$ cat config.mk
export PLATFORM = asap7
export DESIGN_NAME = mio_arbiter_flat
export DESIGN_NICKNAME = d
export VERILOG_FILES = /design/src/rtl/mio_arbiter_pkg.sv /design/src/rtl/mio_arbiter_if.sv /design/src/rtl/mio_arbiter_wait_cnt.sv /design/src/rtl/mio_arbiter.sv /design/src/flat_wrapper.sv
export SDC_FILE = /design/constraint.sdc
export NUM_CORES = 1
export LEC_CHECK = 0
export BUFFER_PORTS_ARGS = -buffer_cell BUFx2_ASAP7_75t_R
export CAP_MARGIN = 0
export CELL_PAD_IN_SITES_DETAIL_PLACEMENT = 1
export CELL_PAD_IN_SITES_GLOBAL_PLACEMENT = 1
export CORE_MARGIN = 1.2
export CORE_UTILIZATION = 39
export CORNER = WC
export CTS_BUF_LIST = BUFx2_ASAP7_75t_R BUFx4_ASAP7_75t_R BUFx8_ASAP7_75t_R
export DETAILED_ROUTE_END_ITERATION = 10
export PLACE_DENSITY_LB_ADDON = 0.1
export SYNTH_ARGS = -nofsm -noshare
export SYNTH_HDL_FRONTEND = slang
export SYNTH_HIERARCHICAL = 1
export SYNTH_MINIMUM_KEEP_SIZE = 0
export SYNTH_SLANG_ARGS = --single-unit
$ cat constraint.sdc
# times in ps, capacitances in fF
create_clock -name clk -period 520 [get_ports clk]
set_clock_uncertainty 5 [all_clocks]
set_input_delay 104 -clock clk [delete_from_list [all_inputs] [get_ports clk]]
set_output_delay 104 -clock clk [all_outputs]
set_load 1 [all_outputs]
$ cat src/rtl/mio_arbiter_pkg.sv
// mio_arb_pkg: shared encodings for the memory/IO port arbiter.
//   - FSM state encodings (IDLE, ACCESS, RESP)
//   - owner encodings, which also drive the grant_out debug output
//   - pick_owner(): arbitration between simultaneous requests
package mio_arb_pkg;

    typedef logic [1:0] owner_t;

    localparam logic [1:0] ST_IDLE   = 2'd0;
    localparam logic [1:0] ST_ACCESS = 2'd1;
    localparam logic [1:0] ST_RESP   = 2'd2;

    localparam owner_t OWN_NONE = 2'b00;
    localparam owner_t OWN_CPU  = 2'b01;
    localparam owner_t OWN_DMA  = 2'b10;

    // Winner for this IDLE cycle. On a tie, round-robin gives the port to
    // whichever master did not own the previous transfer; cpu_prio forces
    // the CPU to win every tie.
    function automatic owner_t pick_owner(
        input logic   cpu_req,
        input logic   dma_req,
        input owner_t last_owner,
        input logic   cpu_prio
    );
        owner_t owner;
        owner = OWN_NONE;
        if (cpu_req && dma_req) begin
            owner = (cpu_prio || (last_owner != OWN_CPU)) ? OWN_CPU : OWN_DMA;
        end else if (cpu_req) begin
            owner = OWN_CPU;
        end else if (dma_req) begin
            owner = OWN_DMA;
        end
        return owner;
    endfunction

endpackage

$ cat src/rtl/mio_arbiter_if.sv
// mio_arbiter_if: bundle of the CPU, DMA and memory-side signals around the
// arbiter.
//   slave  : arbiter's view (takes both requests, drives memory port)
//   master : environment's view (CPU, DMA engine and memory model)
//
// Handshake: a requester raises its request (CPU_MIO / dma_req) with we,
// addr and wdata stable and holds all of them until its one-cycle pulse
// (MIO_ready / dma_ack). Read data is valid only while the pulse is high.
// The request must be dropped in the cycle after the pulse, otherwise it is
// taken as a new transfer. There is no abort: once granted, a transfer
// always completes and always pulses.
interface mio_arbiter_if #(
    parameter int ADDR_W = 32,
    parameter int DATA_W = 32
);
    // CPU side
    logic              CPU_MIO;
    logic              cpu_we;
    logic [ADDR_W-1:0] cpu_addr;
    logic [DATA_W-1:0] cpu_wdata;
    logic [DATA_W-1:0] cpu_rdata;
    logic              MIO_ready;
    // DMA side
    logic              dma_req;
    logic              dma_we;
    logic [ADDR_W-1:0] dma_addr;
    logic [DATA_W-1:0] dma_wdata;
    logic [DATA_W-1:0] dma_rdata;
    logic              dma_ack;
    // Memory side
    logic              mem_en;
    logic              mem_we;
    logic [ADDR_W-1:0] mem_addr;
    logic [DATA_W-1:0] mem_wdata;
    logic [DATA_W-1:0] mem_rdata;

    modport slave (
        input  CPU_MIO, cpu_we, cpu_addr, cpu_wdata,
        output cpu_rdata, MIO_ready,
        input  dma_req, dma_we, dma_addr, dma_wdata,
        output dma_rdata, dma_ack,
        output mem_en, mem_we, mem_addr, mem_wdata,
        input  mem_rdata
    );

    modport master (
        output CPU_MIO, cpu_we, cpu_addr, cpu_wdata,
        input  cpu_rdata, MIO_ready,
        output dma_req, dma_we, dma_addr, dma_wdata,
        input  dma_rdata, dma_ack,
        input  mem_en, mem_we, mem_addr, mem_wdata,
        output mem_rdata
    );
endinterface

$ cat src/rtl/mio_arbiter_wait_cnt.sv
// mio_wait_cnt: loadable 4-bit down-counter for memory wait states.
// Ports:
//   clk, reset : clock, synchronous active-high reset (count -> 0)
//   load       : load load_val (has priority over en)
//   load_val   : value to load
//   en         : decrement by one; holds at zero
//   count      : current value
//   zero       : count == 0
module mio_wait_cnt (
    input  logic       clk,
    input  logic       reset,
    input  logic       load,
    input  logic [3:0] load_val,
    input  logic       en,
    output logic [3:0] count,
    output logic       zero
);

    always_ff @(posedge clk) begin
        if (reset) begin
            count <= 4'd0;
        end else if (load) begin
            count <= load_val;
        end else if (en && (count != 4'd0)) begin
            count <= count - 4'd1;
        end
    end

    assign zero = (count == 4'd0);

endmodule

$ cat src/rtl/mio_arbiter.sv
// mio_arbiter: shares one memory/IO port between the multicycle CPU
// controller and a DMA/peripheral master. Each transfer is IDLE (arbitrate,
// latch) -> ACCESS for MEM_LAT cycles -> RESP (one-cycle ready/ack with
// registered read data) -> IDLE.
// Ports:
//   clk, reset : clock, synchronous active-high reset
//   bus        : mio_arbiter_if.slave (CPU, DMA and memory signals)
//   grant_out  : current owner, 00 none / 01 CPU / 10 DMA
//   state_out  : FSM state (debug)
// Parameters: ADDR_W, DATA_W, MEM_LAT (1..15 wait cycles per transfer).
// Build option: define MIO_ARBITER_CPU_PRIO_EN for fixed CPU priority on
// simultaneous requests; otherwise ties are resolved round-robin.
module mio_arbiter
    import mio_arb_pkg::*;
#(
    parameter int ADDR_W  = 32,
    parameter int DATA_W  = 32,
    parameter int MEM_LAT = 2
) (
    input  logic         clk,
    input  logic         reset,
    mio_arbiter_if.slave bus,
    output logic [1:0]   grant_out,
    output logic [1:0]   state_out
);

`ifdef MIO_ARBITER_CPU_PRIO_EN
    localparam logic CPU_PRIO = 1'b1;
`else
    localparam logic CPU_PRIO = 1'b0;
`endif

    // Counter starts at MEM_LAT-1 so that the zero cycle is the last of
    // MEM_LAT ACCESS cycles.
    localparam logic [3:0] LOAD_VAL = 4'(MEM_LAT - 1);

    logic [1:0]        state;
    owner_t            owner;
    owner_t            last_owner;
    owner_t            next_owner;
    logic              lat_we;
    logic [ADDR_W-1:0] lat_addr;
    logic [DATA_W-1:0] lat_wdata;
    logic [DATA_W-1:0] cpu_rdata_q;
    logic [DATA_W-1:0] dma_rdata_q;

    logic              cnt_load;
    logic              cnt_en;
    logic [3:0]        cnt_val;
    logic              cnt_zero;
    logic              in_access;

    assign next_owner = pick_owner(bus.CPU_MIO, bus.dma_req, last_owner, CPU_PRIO);
    assign in_access  = (state == ST_ACCESS);
    assign cnt_load   = (state == ST_IDLE) && (next_owner != OWN_NONE);
    assign cnt_en     = in_access;

    mio_wait_cnt u_wait_cnt (
        .clk      (clk),
        .reset    (reset),
        .load     (cnt_load),
        .load_val (LOAD_VAL),
        .en       (cnt_en),
        .count    (cnt_val),
        .zero     (cnt_zero)
    );

    always_ff @(posedge clk) begin
        if (reset) begin
            state       <= ST_IDLE;
            owner       <= OWN_NONE;
            last_owner  <= OWN_DMA;
            lat_we      <= 1'b0;
            lat_addr    <= '0;
            lat_wdata   <= '0;
            cpu_rdata_q <= '0;
            dma_rdata_q <= '0;
        end else begin
            case (state)
                ST_IDLE: begin
                    if (next_owner != OWN_NONE) begin
                        owner <= next_owner;
                        if (next_owner == OWN_CPU) begin
                            lat_we    <= bus.cpu_we;
                            lat_addr  <= bus.cpu_addr;
                            lat_wdata <= bus.cpu_wdata;
                        end else begin
                            lat_we    <= bus.dma_we;
                            lat_addr  <= bus.dma_addr;
                            lat_wdata <= bus.dma_wdata;
                        end
                        state <= ST_ACCESS;
                    end
                end
                ST_ACCESS: begin
                    if (cnt_zero) begin
                        last_owner <= owner;
                        if (!lat_we) begin
                            if (owner == OWN_CPU) begin
                                cpu_rdata_q <= bus.mem_rdata;
                            end else begin
                                dma_rdata_q <= bus.mem_rdata;
                            end
                        end
                        state <= ST_RESP;
                    end
                end
                ST_RESP: begin
                    owner <= OWN_NONE;
                    state <= ST_IDLE;
                end
                default: begin
                    owner <= OWN_NONE;
                    state <= ST_IDLE;
                end
            endcase
        end
    end

    // Memory port is quiet outside ACCESS; the write strobe fires only on
    // the final ACCESS cycle, so a reset earlier in ACCESS never commits.
    assign bus.mem_en    = in_access;
    assign bus.mem_we    = in_access && lat_we && cnt_zero;
    assign bus.mem_addr  = in_access ? lat_addr  : '0;
    assign bus.mem_wdata = in_access ? lat_wdata : '0;

    assign bus.MIO_ready = (state == ST_RESP) && (owner == OWN_CPU);
    assign bus.dma_ack   = (state == ST_RESP) && (owner == OWN_DMA);
    assign bus.cpu_rdata = cpu_rdata_q;
    assign bus.dma_rdata = dma_rdata_q;

    assign grant_out = owner;
    assign state_out = state;

endmodule
$ cat src/flat_wrapper.sv
// flat-port wrapper written by rule: the top's interface ports become plain ports
module mio_arbiter_flat import mio_arb_pkg::*;
#(
    parameter int ADDR_W  = 32,
    parameter int DATA_W  = 32,
    parameter int MEM_LAT = 2
)
  (clk, reset, grant_out, state_out, bus_CPU_MIO, bus_cpu_we, bus_cpu_addr, bus_cpu_wdata, bus_cpu_rdata, bus_MIO_ready, bus_dma_req, bus_dma_we, bus_dma_addr, bus_dma_wdata, bus_dma_rdata, bus_dma_ack, bus_mem_en, bus_mem_we, bus_mem_addr, bus_mem_wdata, bus_mem_rdata);
  mio_arbiter_if #(.ADDR_W(ADDR_W), .DATA_W(DATA_W)) bus_i ();
  input  logic clk;
  input  logic reset;
  output logic [1:0] grant_out;
  output logic [1:0] state_out;
  input wire logic [$bits(bus_i.CPU_MIO)-1:0] bus_CPU_MIO;
  input wire logic [$bits(bus_i.cpu_we)-1:0] bus_cpu_we;
  input wire logic [$bits(bus_i.cpu_addr)-1:0] bus_cpu_addr;
  input wire logic [$bits(bus_i.cpu_wdata)-1:0] bus_cpu_wdata;
  output wire logic [$bits(bus_i.cpu_rdata)-1:0] bus_cpu_rdata;
  output wire logic [$bits(bus_i.MIO_ready)-1:0] bus_MIO_ready;
  input wire logic [$bits(bus_i.dma_req)-1:0] bus_dma_req;
  input wire logic [$bits(bus_i.dma_we)-1:0] bus_dma_we;
  input wire logic [$bits(bus_i.dma_addr)-1:0] bus_dma_addr;
  input wire logic [$bits(bus_i.dma_wdata)-1:0] bus_dma_wdata;
  output wire logic [$bits(bus_i.dma_rdata)-1:0] bus_dma_rdata;
  output wire logic [$bits(bus_i.dma_ack)-1:0] bus_dma_ack;
  output wire logic [$bits(bus_i.mem_en)-1:0] bus_mem_en;
  output wire logic [$bits(bus_i.mem_we)-1:0] bus_mem_we;
  output wire logic [$bits(bus_i.mem_addr)-1:0] bus_mem_addr;
  output wire logic [$bits(bus_i.mem_wdata)-1:0] bus_mem_wdata;
  input wire logic [$bits(bus_i.mem_rdata)-1:0] bus_mem_rdata;
  assign bus_i.CPU_MIO = bus_CPU_MIO;
  assign bus_i.cpu_we = bus_cpu_we;
  assign bus_i.cpu_addr = bus_cpu_addr;
  assign bus_i.cpu_wdata = bus_cpu_wdata;
  assign bus_cpu_rdata = bus_i.cpu_rdata;
  assign bus_MIO_ready = bus_i.MIO_ready;
  assign bus_i.dma_req = bus_dma_req;
  assign bus_i.dma_we = bus_dma_we;
  assign bus_i.dma_addr = bus_dma_addr;
  assign bus_i.dma_wdata = bus_dma_wdata;
  assign bus_dma_rdata = bus_i.dma_rdata;
  assign bus_dma_ack = bus_i.dma_ack;
  assign bus_mem_en = bus_i.mem_en;
  assign bus_mem_we = bus_i.mem_we;
  assign bus_mem_addr = bus_i.mem_addr;
  assign bus_mem_wdata = bus_i.mem_wdata;
  assign bus_i.mem_rdata = bus_mem_rdata;
  mio_arbiter #(.ADDR_W(ADDR_W), .DATA_W(DATA_W), .MEM_LAT(MEM_LAT)) u_core (.clk(clk), .reset(reset), .bus(bus_i), .grant_out(grant_out), .state_out(state_out));
endmodule
======== Yosys cells after proc, flatten, opt, wreduce, memory -nomap -nowiden ========
Cells that the tools add are included.
cells by class
  add/subtract/negate cells ............... 1
  equal/unequal tests ..................... 8
  muxes and demuxes ....................... 16
  bitwise logic cells ..................... 3
  reduce and logical (&&, ||, !) cells .... 19
operator list
  cell                                                                      number
  32-bit two-way mux                                                        4
  2-bit two-way mux                                                         7
  2-bit one-hot mux with 2 select lines                                     2
  2-bit AND reduction                                                       4
  4-bit AND reduction                                                       2
  1-bit logical AND                                                         7
  2-bit by 1-bit equality test with 1-bit output (second input constant)    3
  2-bit equality test (second input constant)                               2
  4-bit zero test                                                           1
  2-bit by 1-bit inequality test with 1-bit output (second input constant)  2
  2-bit nonzero test                                                        2
  4-bit nonzero test                                                        1
  4-bit by 1-bit subtractor with 4-bit output (second input constant)       1
  1-bit two-way mux                                                         3
  1-bit NOT                                                                 3
  2-bit zero test                                                           1
  2-bit inequality test (second input constant)                             1
  2-bit OR reduction                                                        1
storage, ports and cells
  register bits ........................... 139
  bits of input ports ..................... 166
  output and inout port bits .............. 136
  logic and storage cells ................. 57

======== Longest topological paths before layout ========
  word-level depth ........................ 6
  depth in mapped cells ................... 9
  gate-level depth less buffers ........... 6

======== Hierarchy ========
Netlist, hierarchy kept.
by module, submodules not included
  module        instances  cells each  area an instance (µm²)  seq. area each (µm²)
  mio_arbiter   1          831         99.465                  39.366
  mio_wait_cnt  1          30          3.630                   1.166

======== Worst setup path after synthesis ========
Ideal clock, no wire load.
  path type ............................... reg-to-reg
  from .................................... reg u_core.state[0], in the netlist u_core/state_out[0]
  to ...................................... reg u_core.u_wait_cnt.count[2]
  setup time .............................. 29.1 ps
  arrival time ............................ 434.0 ps
  required time ........................... 485.9 ps
  slack ................................... 52.0 ps
  stages on the path, launching flop included .. 9
  buffers on the path ..................... 2
  clock period less this slack ............ 468.0 ps
  path through ............................ DFFHQNx1 -> INVx2 -> NAND2x1 -> BUFx2 -> BUFx2 -> INVx1 -> NAND2x1 -> OA21x2 -> OA31x2
on the way
  elaborated cells on any way between the ends .. 5
  those cells by class .................... 1 x eq/ne; 4 x reduce/logical
RTL lines
  item                                            RTL line                    text
  start, declared                                 mio_arbiter.sv:37           logic [1:0] state;
  start signal, assigned                          mio_arbiter.sv:70           state <= ST_IDLE;
  start signal, assigned                          mio_arbiter.sv:92           state <= ST_ACCESS;
  start signal, assigned                          mio_arbiter.sv:105          state <= ST_RESP;
  2-bit by 1-bit equality test with 1-bit output  mio_arbiter.sv:54           assign in_access = (state == ST_ACCESS);
  named net bus_mem_en                            flat_wrapper.sv:26          output wire logic [$bits(bus_i.mem_en)-1:0] bus_mem_en;
  1-bit logical AND                               mio_arbiter_wait_cnt.sv:24  end else if (en && (count != 4'd0)) begin
  end signal, assigned                            mio_arbiter_wait_cnt.sv:23  count <= load_val;
  end signal, assigned                            mio_arbiter_wait_cnt.sv:25  count <= count - 4'd1;
  end, declared                                   mio_arbiter_wait_cnt.sv:15  output logic [3:0] count,
The timed path passes the listed nets, and every way through them passes these cells.
A chain may end at the register's enable or synchronous reset.

======== Worst setup path after layout ========
  from .................................... reg u_core.state[1], in the netlist u_core/state_out[1]
  to ...................................... out bus_mem_addr[6]
on the way
  longest elaborated chain between the ends .. 2
RTL lines
  item                                            RTL line            text
  2-bit by 1-bit equality test with 1-bit output  mio_arbiter.sv:54
  32-bit two-way mux                              mio_arbiter.sv:124  assign bus.mem_addr = in_access ? lat_addr : '0;
  end, declared                                   flat_wrapper.sv:28  output wire logic [$bits(bus_i.mem_addr)-1:0] bus_mem_addr;
No other way between the ends.

==> results.sh <==
export IMPL_grt_max_degree=65
export IMPL_fin_crit_sh=0.9703
export IMPL_setup_slack_ps=15.44
export IMPL_hold_violations=0
export IMPL_post_place_ws_ps=48.50
export IMPL_drv_cap=0
export IMPL_path_buf_inv=3
export IMPL_timing_hold_ws_ps=17.22
export IMPL_p_sw_uw=238.3
export IMPL_crit_required_ps=411
export IMPL_grt_pass1_wl_um=4334
export IMPL_avgSynthCellArea_um2=0.1198
export IMPL_hpwl_um=2109
export IMPL_ios=302
export IMPL_fill_cells=1923
export IMPL_synth_area_um2=103.1
export IMPL_place_gp_congestion=0.5518
export IMPL_wirelength_m2_um=1074
export IMPL_critPathMaxStageDelay_ps=83
export IMPL_p_int_uw=501.5
export IMPL_dieArea_um2=348.0
export IMPL_track_usage=0.09829
export IMPL_gr_total_overflow=0
export IMPL_die_h_um=18.66
export IMPL_initial_core_util=0.3993
export IMPL_cpMostUsedCell="BUFx3"
export IMPL_path_cells="BUFx3 -> NAND2x2 -> BUFx3 -> NOR2x1 -> BUFx2"
export IMPL_r2r_setup_slack_ps=41
export IMPL_final_antenna_net_count=0
export IMPL_reg2reg_to="u_core/bus.cpu_rdata[25]"
export IMPL_wl_m3_um=1268
export IMPL_hold_path_depth=2
export IMPL_cts_clk_slew_worst_paths_ps=28
export IMPL_vias=8297
export IMPL_finalSetupViolCount=0
export IMPL_powerDensity_nw_per_um2=5780
export IMPL_yosys_warnings=34
export IMPL_sw_frac_of_total=0.3214
export IMPL_ir_worst_vdd_uv=1889
export IMPL_ff2ff_path_depth=7
export IMPL_layout_cells_non_filler=1219
export IMPL_slew_headroom=0.4400
export IMPL_leakage_nw=1625
export IMPL_hp_start="reset"
export IMPL_r2r_start="u_core/u_wait_cnt/count[2]"
export IMPL_drive_above_1_share=0.4242
export IMPL_layout_nets=1254
export IMPL_wl_um=2887
export IMPL_final_util=0.4971
export IMPL_grt_setup_unrepaired="true"
export IMPL_via_per_inst=6.806
export IMPL_path_class="reg2out"
export IMPL_combinationalPowerShare=0.270
export IMPL_cts_hold_buf=0
export IMPL_postSynthCellCount=860
export IMPL_htree_levels=4
export IMPL_drtIter0Drc=252
export IMPL_grt_pass1_vias=8117
export IMPL_clockRootBuffer="BUFx4"
export IMPL_min_to="u_core/u_wait_cnt/count[3]"
export IMPL_cp_end_kind="output port"
export IMPL_worstHoldPathType="in2reg"
export IMPL_status="completed"
export IMPL_clkPwrFrac=0.309
export IMPL_cpMaxStageDelayCell="DFFHQNx1"
export IMPL_max_freq_mhz=1982
export IMPL_worstPathArrival_ps=396
export IMPL_cts_sinks=139
export IMPL_cts_made_buffers=17
export IMPL_layout_area_seq_um2=40.53
export IMPL_total_power_uw=741.4
export IMPL_crit_start="u_core/state_out[1]"
export IMPL_dp_cells=1175
export IMPL_pwr_share_seq=0.421
export IMPL_min_period_ps=504.6
export IMPL_clk_latency_ps=116
export IMPL_crit_family="buffers and inverters"
export IMPL_die_x_um=18.66
export IMPL_wl_per_cell_um=2.368
export IMPL_dr_pass1_iters=4
export IMPL_worst_pin_slew_ps=179.2
export IMPL_multi_input_area_um2=47.62
export IMPL_path_max_fanout=6
export IMPL_area_delta_synth_final_pct=24.48
export IMPL_ctsLongestPathBuffers=2
export IMPL_start_kind="flop"
export IMPL_m4_length_um=318
export IMPL_core_area_um2=258.1
export IMPL_diodes=0
export IMPL_drv_slew=0
export IMPL_portBuffers=301
export IMPL_drc=0
export IMPL_rows=59
export IMPL_cts_tree="done"
==> registers in the layout, indices dropped and copies added, names as in the netlist <==
register / cells
u_core/lat_wdata: 32
u_core/bus.cpu_rdata: 32
u_core/grant_out: 2
u_core/lat_we: 1
u_core/u_wait_cnt/count: 4
u_core/lat_addr: 32
u_core/last_owner: 2
u_core/state_out: 2
u_core/bus.dma_rdata: 32
==> power groups by stage <==
stage	clock [mW]	sequential, mW	combinational, mW
2_1_floorplan	0	0.320	0.153
3_3_place_gp	0	0.322	0.194
3_5_place_dp	0	0.322	0.194
4_1_cts	0.232	0.312	0.199
5_1_grt	0.241	0.313	0.213
6_report	0.229	0.312	0.200
==> placed cells by master (no fill, tap or decap), types with 5 or more instances in the layout <==
| cell | instances |
|---|---|
| BUFx2 | 322 |
| DFFHQNx1 | 139 |
| OR3x1 | 131 |
| NAND2x1 | 105 |
| INVx1 | 74 |
| NOR2x1 | 68 |
| AND4x1 | 67 |
| OA211x2 | 66 |
| AO21x1 | 36 |
| BUFx8 | 17 |
| BUFx6f | 13 |
| BUFx3 | 6 |
| OA21x2 | 6 |
| CKINVDCx6p67 | 5 |
| INVx2 | 5 |
==> area by class of cell <==
class | count | area share
Inverter | 81 | 0.02876
Clock buffer | 18 | 0.02398
Timing Repair Buffer | 344 | 0.2057
Clock inverter | 14 | 0.02614
Tie cell | 4 | 0.001364
Tap cell | 118 | 0.02682
Multi-Input combinational cell | 501 | 0.3712
Sequential cell | 139 | 0.3160
==> worst max-delay path by stage <==
| stage | endpoint | cells past startpoint |
|---|---|---|
| finish | bus_mem_addr[6] | 5 |
| global route | bus_mem_addr[22] | 5 |
| CTS | bus_mem_we | 5 |
| detailed placement | bus_mem_wdata[13] | 5 |
| global placement | bus_mem_wdata[14] | 5 |
| floorplan | u_core/u_wait_cnt/count[2] | 8 |
==> layer usage <==
layer,vias up,track usage,part of all wire
M1,3291,-,-
M2,4325,0.2068,0.37
M3,494,0.1795,0.44
M4,187,0.04828,0.11
M5,0,0.05205,0.078
M6,0,0,0
M7,-,0,0
==> through the flow <==
| step | TNS (ps) | area, um2 |
|---|---|---|
| 2_1_floorplan | 0 | 103.1 |
| 3_3_place_gp | 0 | 120.5 |
| 3_5_place_dp | 0 | 120.5 |
| 4_1_cts | 0 | 127.7 |
| 5_1_grt | -170.2 | 128.3 |
| 6_report | 0 | 128.3 |
==> what timing repair did <==
item	4_1_cts	5_1_grt
resized for setup	5	6
pin swaps	2	2
cloned	1	0
endpoints found under the setup margin	66	36
setup buffers	6	5
endpoints found under the hold margin	0	0
(Power assumes the default switching activity.)
